**config.mk**
```make
export PLATFORM = asap7
export DESIGN_NAME = chunked_add_sub
export DESIGN_NICKNAME = d
export VERILOG_FILES = /design/src/rtl/chunked_add_sub.sv
export SDC_FILE = /design/constraint.sdc
export NUM_CORES = 1
export LEC_CHECK = 0
export BUFFER_PORTS_ARGS = -buffer_cell BUFx2_ASAP7_75t_R
export CORE_ASPECT_RATIO = 0.5
export CORE_MARGIN = 1.2
export CORE_UTILIZATION = 55
export CORNER = TC
export DETAILED_ROUTE_END_ITERATION = 12
export GPL_TIMING_DRIVEN = 0
export PLACE_DENSITY_LB_ADDON = 0.05
export RECOVER_POWER = 50
export SLEW_MARGIN = 20
export SYNTH_ARGS = -nofsm -noshare
export SYNTH_HDL_FRONTEND = slang
export SYNTH_SLANG_ARGS = --single-unit
```
**constraint.sdc**
```tcl
# times in ps, capacitances in fF
create_clock -name clk -period 596 [get_ports clk]
set_input_delay 119.2 -clock clk [delete_from_list [all_inputs] [get_ports clk]]
set_output_delay 119.2 -clock clk [all_outputs]
set_load 1 [all_outputs]
```
**src/rtl/chunked_add_sub.sv**
```systemverilog
// Multi-cycle add/subtract: CHUNK bits per clock through one short carry chain,
// with a registered carry between chunks and valid/ready on both sides.
module chunked_add_sub #(
  parameter int N     = 16,
  parameter int CHUNK = 4
) (
  input  logic         clk,
  input  logic         reset,
  input  logic         in_valid,
  output logic         in_ready,
  input  logic         sub,
  input  logic [N-1:0] A,
  input  logic [N-1:0] B,
  output logic         out_valid,
  input  logic         out_ready,
  output logic [N:0]   total,
  output logic         overflow
);

  localparam int STEPS = N / CHUNK;
  localparam int CW    = (STEPS > 1) ? $clog2(STEPS) : 1;

  localparam logic [1:0] IDLE = 2'd0;
  localparam logic [1:0] BUSY = 2'd1;
  localparam logic [1:0] DONE = 2'd2;

  if (CHUNK < 1 || CHUNK > N || (N % CHUNK) != 0) begin : g_bad_chunk
    $error("chunked_add_sub: N must be a multiple of CHUNK");
  end

  logic [1:0]    state_q, state_d;
  logic [N-1:0]  a_q, a_d;
  logic [N-1:0]  b_q, b_d;
  logic [N-1:0]  sum_q, sum_d;
  logic [N:0]    total_q, total_d;
  logic [CW-1:0] cnt_q, cnt_d;
  logic          carry_q, carry_d;
  logic          sub_q, sub_d;
  logic          ovf_q, ovf_d;

  logic [CHUNK:0] chunk;
  logic [N-1:0]   sum_sh;
  logic           msb_cin;
  logic           last;

  always_comb begin
    chunk = {1'b0, a_q[CHUNK-1:0]}
          + {1'b0, b_q[CHUNK-1:0]}
          + {{CHUNK{1'b0}}, carry_q};
    // New chunk enters at the top; after STEPS shifts it sits in place.
    sum_sh  = N'({chunk[CHUNK-1:0], sum_q} >> CHUNK);
    msb_cin = chunk[CHUNK-1] ^ a_q[CHUNK-1] ^ b_q[CHUNK-1];
    last    = (cnt_q == CW'(STEPS - 1));

    state_d = state_q;
    a_d     = a_q;
    b_d     = b_q;
    sum_d   = sum_q;
    total_d = total_q;
    cnt_d   = cnt_q;
    carry_d = carry_q;
    sub_d   = sub_q;
    ovf_d   = ovf_q;

    case (state_q)
      IDLE: begin
        if (in_valid) begin
          a_d     = A;
          b_d     = sub ? ~B : B;
          carry_d = sub;
          sub_d   = sub;
          cnt_d   = '0;
          state_d = BUSY;
        end
      end
      BUSY: begin
        a_d     = a_q >> CHUNK;
        b_d     = b_q >> CHUNK;
        carry_d = chunk[CHUNK];
        sum_d   = sum_sh;
        cnt_d   = cnt_q + CW'(1);
        if (last) begin
          cnt_d   = '0;
          total_d = {sub_q ^ chunk[CHUNK], sum_sh};
          ovf_d   = msb_cin ^ chunk[CHUNK];
          state_d = DONE;
        end
      end
      DONE: begin
        if (out_ready) state_d = IDLE;
      end
      default: state_d = IDLE;
    endcase
  end

  always_ff @(posedge clk or posedge reset) begin
    if (reset) begin
      state_q <= IDLE;
      a_q     <= '0;
      b_q     <= '0;
      sum_q   <= '0;
      total_q <= '0;
      cnt_q   <= '0;
      carry_q <= 1'b0;
      sub_q   <= 1'b0;
      ovf_q   <= 1'b0;
    end else begin
      state_q <= state_d;
      a_q     <= a_d;
      b_q     <= b_d;
      sum_q   <= sum_d;
      total_q <= total_d;
      cnt_q   <= cnt_d;
      carry_q <= carry_d;
      sub_q   <= sub_d;
      ovf_q   <= ovf_d;
    end
  end

  assign in_ready  = (state_q == IDLE);
  assign out_valid = (state_q == DONE);
  assign total     = total_q;
  assign overflow  = ovf_q;

endmodule
```
==> impl_results.md, run 1 <==
- Outcome: complete, no violations
- Num CTS Buffers: 9
- Hold path cells: 1
- Prevailing post-synth register cell: DFFASRHQNx1
- Comb pwr share: 49.6%
- Synth warn: 1
- Total GRT Usage: 8.111%
- Port-buffer cells: 54
- Worst reg-to-reg path cell count: 9
- Worst vdd ir: 2.836 mV
- Die height: 9.195 um
- Area growth from synthesis to layout: 19.78%
- M4 routed WL: 92 um
- CTS tree: done
- WP data required: 477 ps
- Register area share after synthesis: 50.76%
- Vias/cell: 6.850
- Levels on crit path: 4
- CP delay by family, top: buffers and inverters
- RSZ-0062 raised after global routing: no
- Drt wl/cell: 1.900 um
- Io pins: 57
- Top cells by area, synth: DFFASRHQNx1 (51%), AOI21x1 (8.0%), XNOR2x2 (6.0%)
- Vias in the first global route: 3,239
- Worst path cell trace: BUFx4f, BUFx4f, AND2x2, BUFx2
- Synth async-reset ratio: 100.0%
- Top sig layer: M5
- CTS Hold Bufs: 0
- Max cap viols: 0
- Synth top area share: 50.76%
- CTS Sinks: 68
- Starting DRT DRC Count: 85
- Grt total ovfl: 0
- Final Cycle Share: 60.94%
- Switching share of power: 37.82%
- Antenna cells: 0
- Most frequent cell after synthesis: DFFASRHQNx1
- Setup Skew: 3.550 ps
- First drt pass iteration count: 4
- Cell mode on critical path: BUFx4f
- Root buf cell: BUFx4
- Starting Density: 58.05%
- Startpoint types: flip-flop
- Clock power share: 14.0%
- Buf/Inv on CP: 3
- Die W: 15.99 um
- FF-to-FF setup slack: 256 ps
- Post-DP HPWL: 703.7 um
- Worst Setup Path Type: flip-flop to primary output
- H-tree Lvls: 3
- Critical path capture point type: primary output
- Fin. max-slew vios: 0
- Leading area contributor after synthesis: DFFASRHQNx1
- Syn Inst Count: 313
- Highest-delay cell along the critical path: DFFASRHQNx1
- Final ANT Viol Nets: 0
- Slowest cell delay on critical path: 71 ps
- M2 WL: 361 um
- Setup bufs post-CTS: 0
- Vias: 3,418
- Mean Syn Cell Area: 0.1622 um^2
- Total routed wirelength: 948 um
- Pint: 0.4637 mW
- CP Max Fanout: 10
- CORE AREA: 87.48 um^2
- Final setup viols: 0
- First-pass GRT wire length: 1.554 mm
- Worst-skew pair later-pin latency: 63 ps
- Leakage power: 38.36 nW
- Fin crit period: 363.2 ps
- Final hold violations: 0
- Fmax: 2.753 GHz
- Overall power: 0.7458 mW
- Pwr per Cell Area: 12,260 nW/um^2
- Max-slew headroom: 15.88%
- CP arrival: 244 ps
- GP Congestion: 0.5529
- M3 wire len: 458 um
- Layout Nets: 486
- Net Sw Power: 0.2821 mW
- Rows: 24
- Worst-path clk slew: 21 ps
- Slew @ Worst Pin: 269.2 ps
- Post-synth top cells: DFFASRHQNx1 (68), INVx1 (46), AOI21x1 (35)
- Die area: 147.0 um^2
- Share of cells above drive strength 1: 36.59%
- TNS Setup: 0 ps
- Clock buffer depth: 2
- Sequential Power Share: 36.5%
- Hold Crit Class: flip-flop to flip-flop
- CTS resizes: 0
- Synth Cell Area: 50.78 um^2
- Pin count of the biggest net entering global routing: 38
- # DRC: 0
- Yosys reg bits: 68
- Yosys cell types: 30
## power groups by stage
stage | registers (mW) | logic, mW | clock network [mW]
after floorplan | 0.270 | 0.318 | 0
after global placement | 0.275 | 0.368 | 0
after detailed placement | 0.277 | 0.374 | 0
after CTS | 0.272 | 0.376 | 0.105
after global routing | 0.276 | 0.388 | 0.110
final | 0.272 | 0.370 | 0.104
## flip-flops by register name, summed over array words and instances, names as in the netlist
| register | count |
|---|---|
| b_q | 16 |
| total | 17 |
| cnt_q | 2 |
| sub_q | 1 |
| carry_q | 1 |
| a_q | 16 |
| sum_q | 12 |
| overflow | 1 |
| state_q | 2 |
## cells in the final DEF, fill, tap and decap left out
| cell type | Yosys | final |
|---|---|---|
| BUFx2 | 11 | 68 |
| DFFASRHQNx1 | 68 | 68 |
| TIEHIx1 | 1 | 68 |
| INVx1 | 46 | 47 |
| AOI21x1 | 35 | 35 |
| XNOR2x2 | 19 | 19 |
| AND2x2 | 17 | 17 |
| OAI22x1 | 16 | 16 |
| AND3x1 | 13 | 13 |
| OR3x1 | 12 | 12 |
| OA211x2 | 12 | 12 |
| OA22x2 | 10 | 10 |
| BUFx4 | 0 | 9 |
| OA21x2 | 8 | 8 |
| NAND2x1 | 8 | 8 |
| BUFx4f | 6 | 6 |
| AO21x1 | 5 | 5 |
| AO32x1 | 4 | 4 |
| AO22x1 | 3 | 3 |
| FAx1 | 3 | 3 |
| BUFx10 | 0 | 3 |
| OAI21x1 | 2 | 2 |
| BUFx6f | 2 | 2 |
| BUFx3 | 2 | 2 |
| MAJx2 | 2 | 2 |
| OR2x2 | 2 | 2 |
| INVx3 | 1 | 2 |
| AND2x4 | 1 | 1 |
| OR4x1 | 1 | 1 |
| AO221x1 | 1 | 1 |
| XOR2x2 | 1 | 1 |
| BUFx8 | 0 | 1 |
## worst register-to-register path, stage by stage, from the launching register on
cell,delay (ps)
DFFASRHQNx1,71
INVx1,22
FAx1,20
INVx1,17
FAx1,31
FAx1,45
XNOR2x2,44
XNOR2x2,31
OR2x2,20
OA21x2,21
## layout make-up
class                   instances  area, um^2
repair buffers                 55       4.010
tie cells                      68       2.974
inverters                      47       2.056
multi-input cells             175       20.65
flip-flops and latches         68       25.78
plain buffers                  22       2.041
clock buffers                  14       1.779
fillers                       469       26.65
well taps                      48       1.400
clock inverters                 2      0.1458
## cells by family (layout without fill, tap and decap cells)
family          count (synthesis)  in the layout  synth area share [%]
compound gates                 96             96                 23.17
xor+xnor                       20             20                 6.316
fa+ha+maj                       5              5                 1.723
buf+inv                        69            140                 8.498
flops                          68             68                 50.76
other cells                     1             68               0.08613
simple gates                   54             54                 9.446
## per-stage QoR
stage               std cells  cell area (um^2)  hold slack (ps)  util, %  worst slack [ps]
global placement          482             59.05            55.68    67.50             242.1
CTS                       499             61.32            56.12    70.10             226.2
detailed placement        483             59.40            56.64    67.90             259.5
finish                    499             60.83            56.11    69.53             232.8
floorplan                 380             53.71            54.18        -             283.8
global route              499             60.83            57.57    69.53             223.4
## per-layer routing
metal	global-route usage (%)	vias to the layer above
M6	0	0
M7	0	-
M3	15.44	220
M4	3.640	44
M5	2.495	0
M1	-	1241
M2	18.13	1913
## final timing paths
kind                                 start         to
worst max-delay path            state_q[0]  out_valid
worst min-delay path               carry_q    carry_q
worst max register to register      a_q[0]  total[15]
worst min register to register     carry_q    carry_q
max in group asynchronous            reset    a_q[10]
min in group asynchronous            reset   sum_q[9]
Note: power is estimated with default switching activity, not from simulation.
==> inputs of run 2 (changes only) <==
- CORE_UTILIZATION: 55 -> 52
- clock period: 596 -> 330 ps (I/O delays scaled with it)
==> impl_results.md, run 2 (synthesis results as in run 1) <==
- Drt wl/cell: 1.885 um (-0.76%)
- Clock buffer depth: 2 (unchanged)
- Outcome: complete, no violations
- Max-slew headroom: 6.523% (-9.4 points)
- CTS tree: done
- Leakage power: 38.58 nW (+0.57%)
- Post-DP HPWL: 707.9 um (+0.60%)
- Area growth from synthesis to layout: 20.36%
- M4 routed WL: 119 um (+29%)
- Die W: 16.38 um (+2.4%)
- Pwr per Cell Area: 22,040 nW/um^2 (+80%)
- Final setup viols: 0 (unchanged)
- CTS Hold Bufs: 0 (unchanged)
- Grt total ovfl: 0 (unchanged)
- Total routed wirelength: 954 um (+0.63%)
- Critical path capture point type: flip-flop
- Setup Skew: 3.780 ps (+0.2301 ps)
- Final hold violations: 0 (unchanged)
- Switching share of power: 38.64% (+0.82 points)
- Antenna cells: 0 (unchanged)
- Worst-skew pair later-pin latency: 63 ps (about the same)
- Sequential Power Share: 36.5% (about the same)
- WP data required: 377 ps (-100 ps)
- Worst Setup Path Type: flip-flop to flip-flop
- Max cap viols: 0 (unchanged)
- CP Max Fanout: 2 (-8)
- Worst vdd ir: 5.183 mV (+83%)
- Root buf cell: BUFx4
- Pin count of the biggest net entering global routing: 36 (-5.3%)
- First-pass GRT wire length: 1.566 mm (+0.77%)
- Fin crit period: 323.1 ps
- M2 WL: 345 um (-4.4%)
- CORE AREA: 94.04 um^2 (+7.5%)
- Starting Density: 54.00% (-4.0 points)
- GP Congestion: 0.5471 (-1.0%)
- Core Util, Final: 64.99% (-4.5 points)
- Vias in the first global route: 3,235 (-0.12%)
- # DRC: 0 (unchanged)
- Startpoint types: flip-flop
- CTS Sinks: 68 (unchanged)
- RSZ-0062 raised after global routing: yes
- Hold Crit Class: input port to flip-flop
- Num CTS Buffers: 9 (unchanged)
- Fin. max-slew vios: 0 (unchanged)
- Final ANT Viol Nets: 0 (unchanged)
- Slew @ Worst Pin: 299.1 ps (+29.94 ps)
- Dpl cell area: 59.46 um^2 (about the same)
- H-tree Lvls: 3 (unchanged)
- First drt pass iteration count: 3 (-1)
- Fillers: 524 (+12%)
- Starting DRT DRC Count: 105 (+24%)
- Share of cells above drive strength 1: 37.94% (+1.4 points)
- CP arrival: 370 ps (+126 ps)
- Port-buffer cells: 54 (unchanged)
- Rows: 25 (+4.2%)
- Io pins: 57 (unchanged)
- M3 wire len: 449 um (-2.0%)
- Fmax: 3.095 GHz
- Most frequent cells in the layout: BUFx2 (68), DFFASRHQNx1 (68), TIEHIx1 (68), INVx1 (44), AOI21x1 (35)
- Total GRT Usage: 8.084% (-0.026 points)
- Clock power share: 12.7% (-1.3 points)
- Comb pwr share: 50.9% (+1.3 points)
- Die height: 9.388 um (+2.1%)
- Worst-path clk slew: 23 ps (+2 ps)
- Final Cycle Share: 97.91%
- Post-route cell area: 61.12 um^2 (+0.48%)
- Vias: 3,429 (+0.32%)
- Vias/cell: 6.777 (-1.1%)
- Largest register FFs: 17 (unchanged)
- Net Sw Power: 0.5204 mW (+84%)
- Pint: 0.8265 mW (+78%)
- Layout Nets: 491 (+1.0%)
- Die area: 153.7 um^2 (+4.6%)
-- run 2: cell count changes in the layout (fill, tap and decap cells not counted) --
| cell | before | now |
|---|---|---|
| BUFx10 | 3 | 1 |
| BUFx4f | 6 | 5 |
| INVx4 | 0 | 3 |
| BUFx3 | 2 | 7 |
| INVx2 | 0 | 2 |
| INVx3 | 2 | 3 |
| INVx1 | 47 | 44 |
-- run 2: timing repair --
| item | in CTS | in global routing |
|---|---|---|
| pin swaps | 2 | 2 |
| resized for setup | 1 | 1 |
| setup endpoints to repair | 1 | 2 |
| setup buffers | 3 | 2 |
-- run 2: worst paths after layout --
check / cells past startpoint / slack, ps / to / startpoint
worst min register to register: 1 / 55 / b_q[13] / b_q[13]
max in group asynchronous: 3 / 89 / b_q[14] / reset
worst min-delay path: 2 / 23 / a_q[13] / A[13]
worst max-delay path: 9 / 7 / total[15] / a_q[0]
min in group asynchronous: 2 / 75 / total[13] / reset
worst max register to register: 9 / 7 / total[15] / a_q[0]
-- run 2: per-stage QoR --
stage               hold slack, ps  instances  total power, mW  setup WS [ps]  setup TNS [ps]
floorplan                    54.18        380            1.061          17.77               0
global placement             55.85        484            1.166         -3.539          -3.539
detailed placement           56.64        485            1.179         -9.826          -9.826
CTS                          22.13        504            1.355          1.462               0
global route                 18.57        506            1.401         -5.022          -5.022
finish                       23.12        506            1.347          6.910               0
-- run 2: layout make-up --
cell class	count	area [um^2]	share of cell area [%]
Clock buffer	11	1.298	2.123
Multi-Input combinational cell	175	20.65	33.78
Inverter	47	2.114	3.459
Tie cell	68	2.974	4.866
Sequential cell	68	25.78	42.18
Tap cell	50	1.458	2.385
Buffer	22	1.997	3.268
Clock inverter	5	0.4082	0.6679
Timing Repair Buffer	60	4.447	7.276
-- run 2: per-layer routing --
layer,up-vias,GRT usage (%)
M7,-,0
M4,42,4.208
M5,2,2.413
M6,0,0
M2,1906,17.89
M1,1251,-
M3,228,15.24
-- run 2: critical path, cell delays in order (launching register included) --
cell         delay (ps)
DFFASRHQNx1          69
INVx2                16
FAx1                 18
INVx1                17
FAx1                 30
FAx1                 39
XNOR2x2              43
XNOR2x2              32
OR2x2                20
OA21x2               21
-- run 2: power groups by stage --
stage	Combinational [mW]	Sequential (mW)	Clock (mW)
2_1_floorplan	0.574	0.487	0
3_3_place_gp	0.668	0.498	0
3_5_place_dp	0.679	0.500	0
4_1_cts	0.692	0.492	0.172
5_1_grt	0.722	0.499	0.180
6_report	0.685	0.491	0.171
==> inputs of run 3 (changes only) <==
- CORE_ASPECT_RATIO: 0.5 -> 0.8
- CORE_UTILIZATION: 52 -> 51
==> impl_results.md, run 3 (synthesis results as in run 1) <==
- Outcome: complete, no violations
- Comb pwr share: 50.5% (-0.4 points)
- Total routed wirelength: 917 um (-3.9%)
- GP Congestion: 0.5492 (+0.38%)
- Setup Skew: 4.179 ps (+0.3988 ps)
- Area growth from synthesis to layout: 21.50%
- Die height: 11.33 um (+21%)
- Slew @ Worst Pin: 270.2 ps (-28.88 ps)
- Final Cycle Share: 97.33% (-0.58 points)
- H-tree Lvls: 3 (unchanged)
- Startpoint types: flip-flop
- CTS Sinks: 68 (unchanged)
- Starting DRT DRC Count: 89 (-15%)
- Vias in the first global route: 3,282 (+1.5%)
- Hold_ws: 22.17 ps (-0.9493 ps)
- Min-delay src: A[13]
- Num CTS Buffers: 9 (unchanged)
- Critical path capture point type: flip-flop
- Largest register FFs: 17 (unchanged)
- Hold path cells: 2 (unchanged)
- First-pass GRT wire length: 1.554 mm (-0.77%)
- Layout Nets: 492 (+0.20%)
- FF-to-FF setup slack: 9 ps (+2 ps)
- Net Sw Power: 0.5162 mW (-0.82%)
- Worst reg-to-reg path cell count: 9 (unchanged)
- Max-slew headroom: 15.55% (+9.0 points)
- Root buf cell: BUFx4
- Sequential Power Share: 36.3% (-0.2 points)
- Final ANT Viol Nets: 0 (unchanged)
- Leakage power: 38.80 nW (+0.56%)
- Worst Setup Path Type: flip-flop to flip-flop
- Antenna cells: 0 (unchanged)
- First drt pass iteration count: 3 (unchanged)
- Clock power share: 13.2% (+0.5 points)
- Final hold violations: 0 (unchanged)
- # DRC: 0 (unchanged)
- WP data required: 376 ps (about the same)
- Total GRT Usage: 7.879% (-0.20 points)
- Drt wl/cell: 1.760 um (-6.6%)
- R2r startpoint: a_q[0]
- Io pins: 57 (unchanged)
- Rows: 32 (+28%)
- R2r endpoint: total[15]
- Vias/cell: 6.512 (-3.9%)
- CTS resizes: 0 (-1)
- Starting Density: 53.09% (-0.91 points)
- Max cap viols: 0 (unchanged)
- Pin count of the biggest net entering global routing: 37 (+2.8%)
- Clock buffer depth: 2 (unchanged)
- Die W: 13.56 um (-17%)
- CP Max Fanout: 2 (unchanged)
- Most frequent cells in the layout: BUFx2 (68), DFFASRHQNx1 (68), TIEHIx1 (68), INVx1 (46), AOI21x1 (35)
- Pwr per Cell Area: 21,910 nW/um^2 (-0.57%)
- CTS tree: done
- Hold Crit Class: input port to flip-flop
- CP arrival: 367 ps (-3 ps)
- Final setup viols: 0 (unchanged)
- Fillers: 538 (+2.7%)
- Die area: 153.5 um^2 (-0.13%)
- Core Util, Final: 64.51% (-0.48 points)
- Grt total ovfl: 0 (unchanged)
- RSZ-0062 raised after global routing: yes
- Worst-skew pair later-pin latency: 63 ps (about the same)
- Port-buffer cells: 54 (unchanged)
- Fin crit period: 321.2 ps (-1.902 ps)
- Fin. max-slew vios: 0 (unchanged)
- Vias: 3,393 (-1.0%)
- Fmax: 3.113 GHz (+0.59%)
- Switching share of power: 38.18% (-0.46 points)
- Pint: 0.8358 mW (+1.1%)
- Share of cells above drive strength 1: 37.64% (-0.30 points)
- Post-DP HPWL: 676.3 um (-4.5%)
- WHS Endpoint: a_q[13]
- CORE AREA: 95.64 um^2 (+1.7%)
- Worst-path clk slew: 24 ps (about the same)
- Worst vdd ir: 11.71 mV (+130%)
[run 3: cell types whose count changed in the layout (fill, tap and decap cells not counted)]
cell,change
INVx1,+2
INVx6,+2
BUFx10,-1
INVx2,-2
BUFx8,+2
BUFx3,+1
INVx4,-3
[run 3: how the worst max path moves through the flow]
stage	from	to	slack (ps)
floorplan	a_q[0]	total[15]	18
global placement	a_q[0]	total[15]	4
detailed placement	a_q[0]	total[15]	1
CTS	carry_q	total[15]	3
global route	a_q[0]	total[15]	-4
finish	a_q[0]	total[15]	9
[run 3: cell type report]
cell class	instances	area (um^2)	area share, %
clock inverters	4	0.3791	0.6144
well taps	64	1.866	3.025
tie cells	68	2.974	4.820
clock buffers	12	1.443	2.339
flip-flops and latches	68	25.78	41.78
repair buffers	61	4.534	7.349
multi-input cells	175	20.65	33.46
plain buffers	22	1.997	3.237
inverters	47	2.085	3.379
[run 3: critical path, cell delays in order (launching register included)]
cell	delay [ps]
DFFASRHQNx1	66
INVx1	20
FAx1	20
INVx1	19
FAx1	28
FAx1	38
XNOR2x2	43
XNOR2x2	30
OR2x2	19
OA21x2	21
[run 3: power by group through the flow]
stage	sequential, mW	clock [mW]	combinational (mW)
3_3_place_gp	0.499	0	0.665
5_1_grt	0.500	0.188	0.722
6_report	0.490	0.178	0.683
4_1_cts	0.491	0.181	0.683
3_5_place_dp	0.499	0	0.675
2_1_floorplan	0.487	0	0.574
[run 3: metrics by stage]
| stage | std cells | setup TNS [ps] | setup slack, ps | cell area [um^2] | power, mW |
|---|---|---|---|---|---|
| 2_1_floorplan | 380 | 0 | 17.77 | 53.71 | 1.061 |
| 3_3_place_gp | 498 | 0 | 3.890 | 59.52 | 1.164 |
| 3_5_place_dp | 499 | 0 | 1.130 | 59.87 | 1.174 |
| 4_1_cts | 517 | 0 | 2.947 | 61.86 | 1.355 |
| 5_1_grt | 521 | -4.486 | -4.486 | 61.70 | 1.410 |
| 6_report | 521 | 0 | 8.812 | 61.70 | 1.352 |
[run 3: metal layers]
layer / wire [um] / GRT usage, % / up-vias
M1: - / - / 1252
M2: 343 / 17.73 / 1902
M3: 447 / 15.21 / 202
M4: 89 / 3.024 / 37
M5: 37 / 2.723 / 0
M6: 0 / 0 / 0
M7: 0 / 0 / -
[run 3: what timing repair did]
action	in CTS	in global routing
hold buffers	0	0
pin swaps	1	2
setup buffers	2	4
endpoints found under the setup margin	1	1
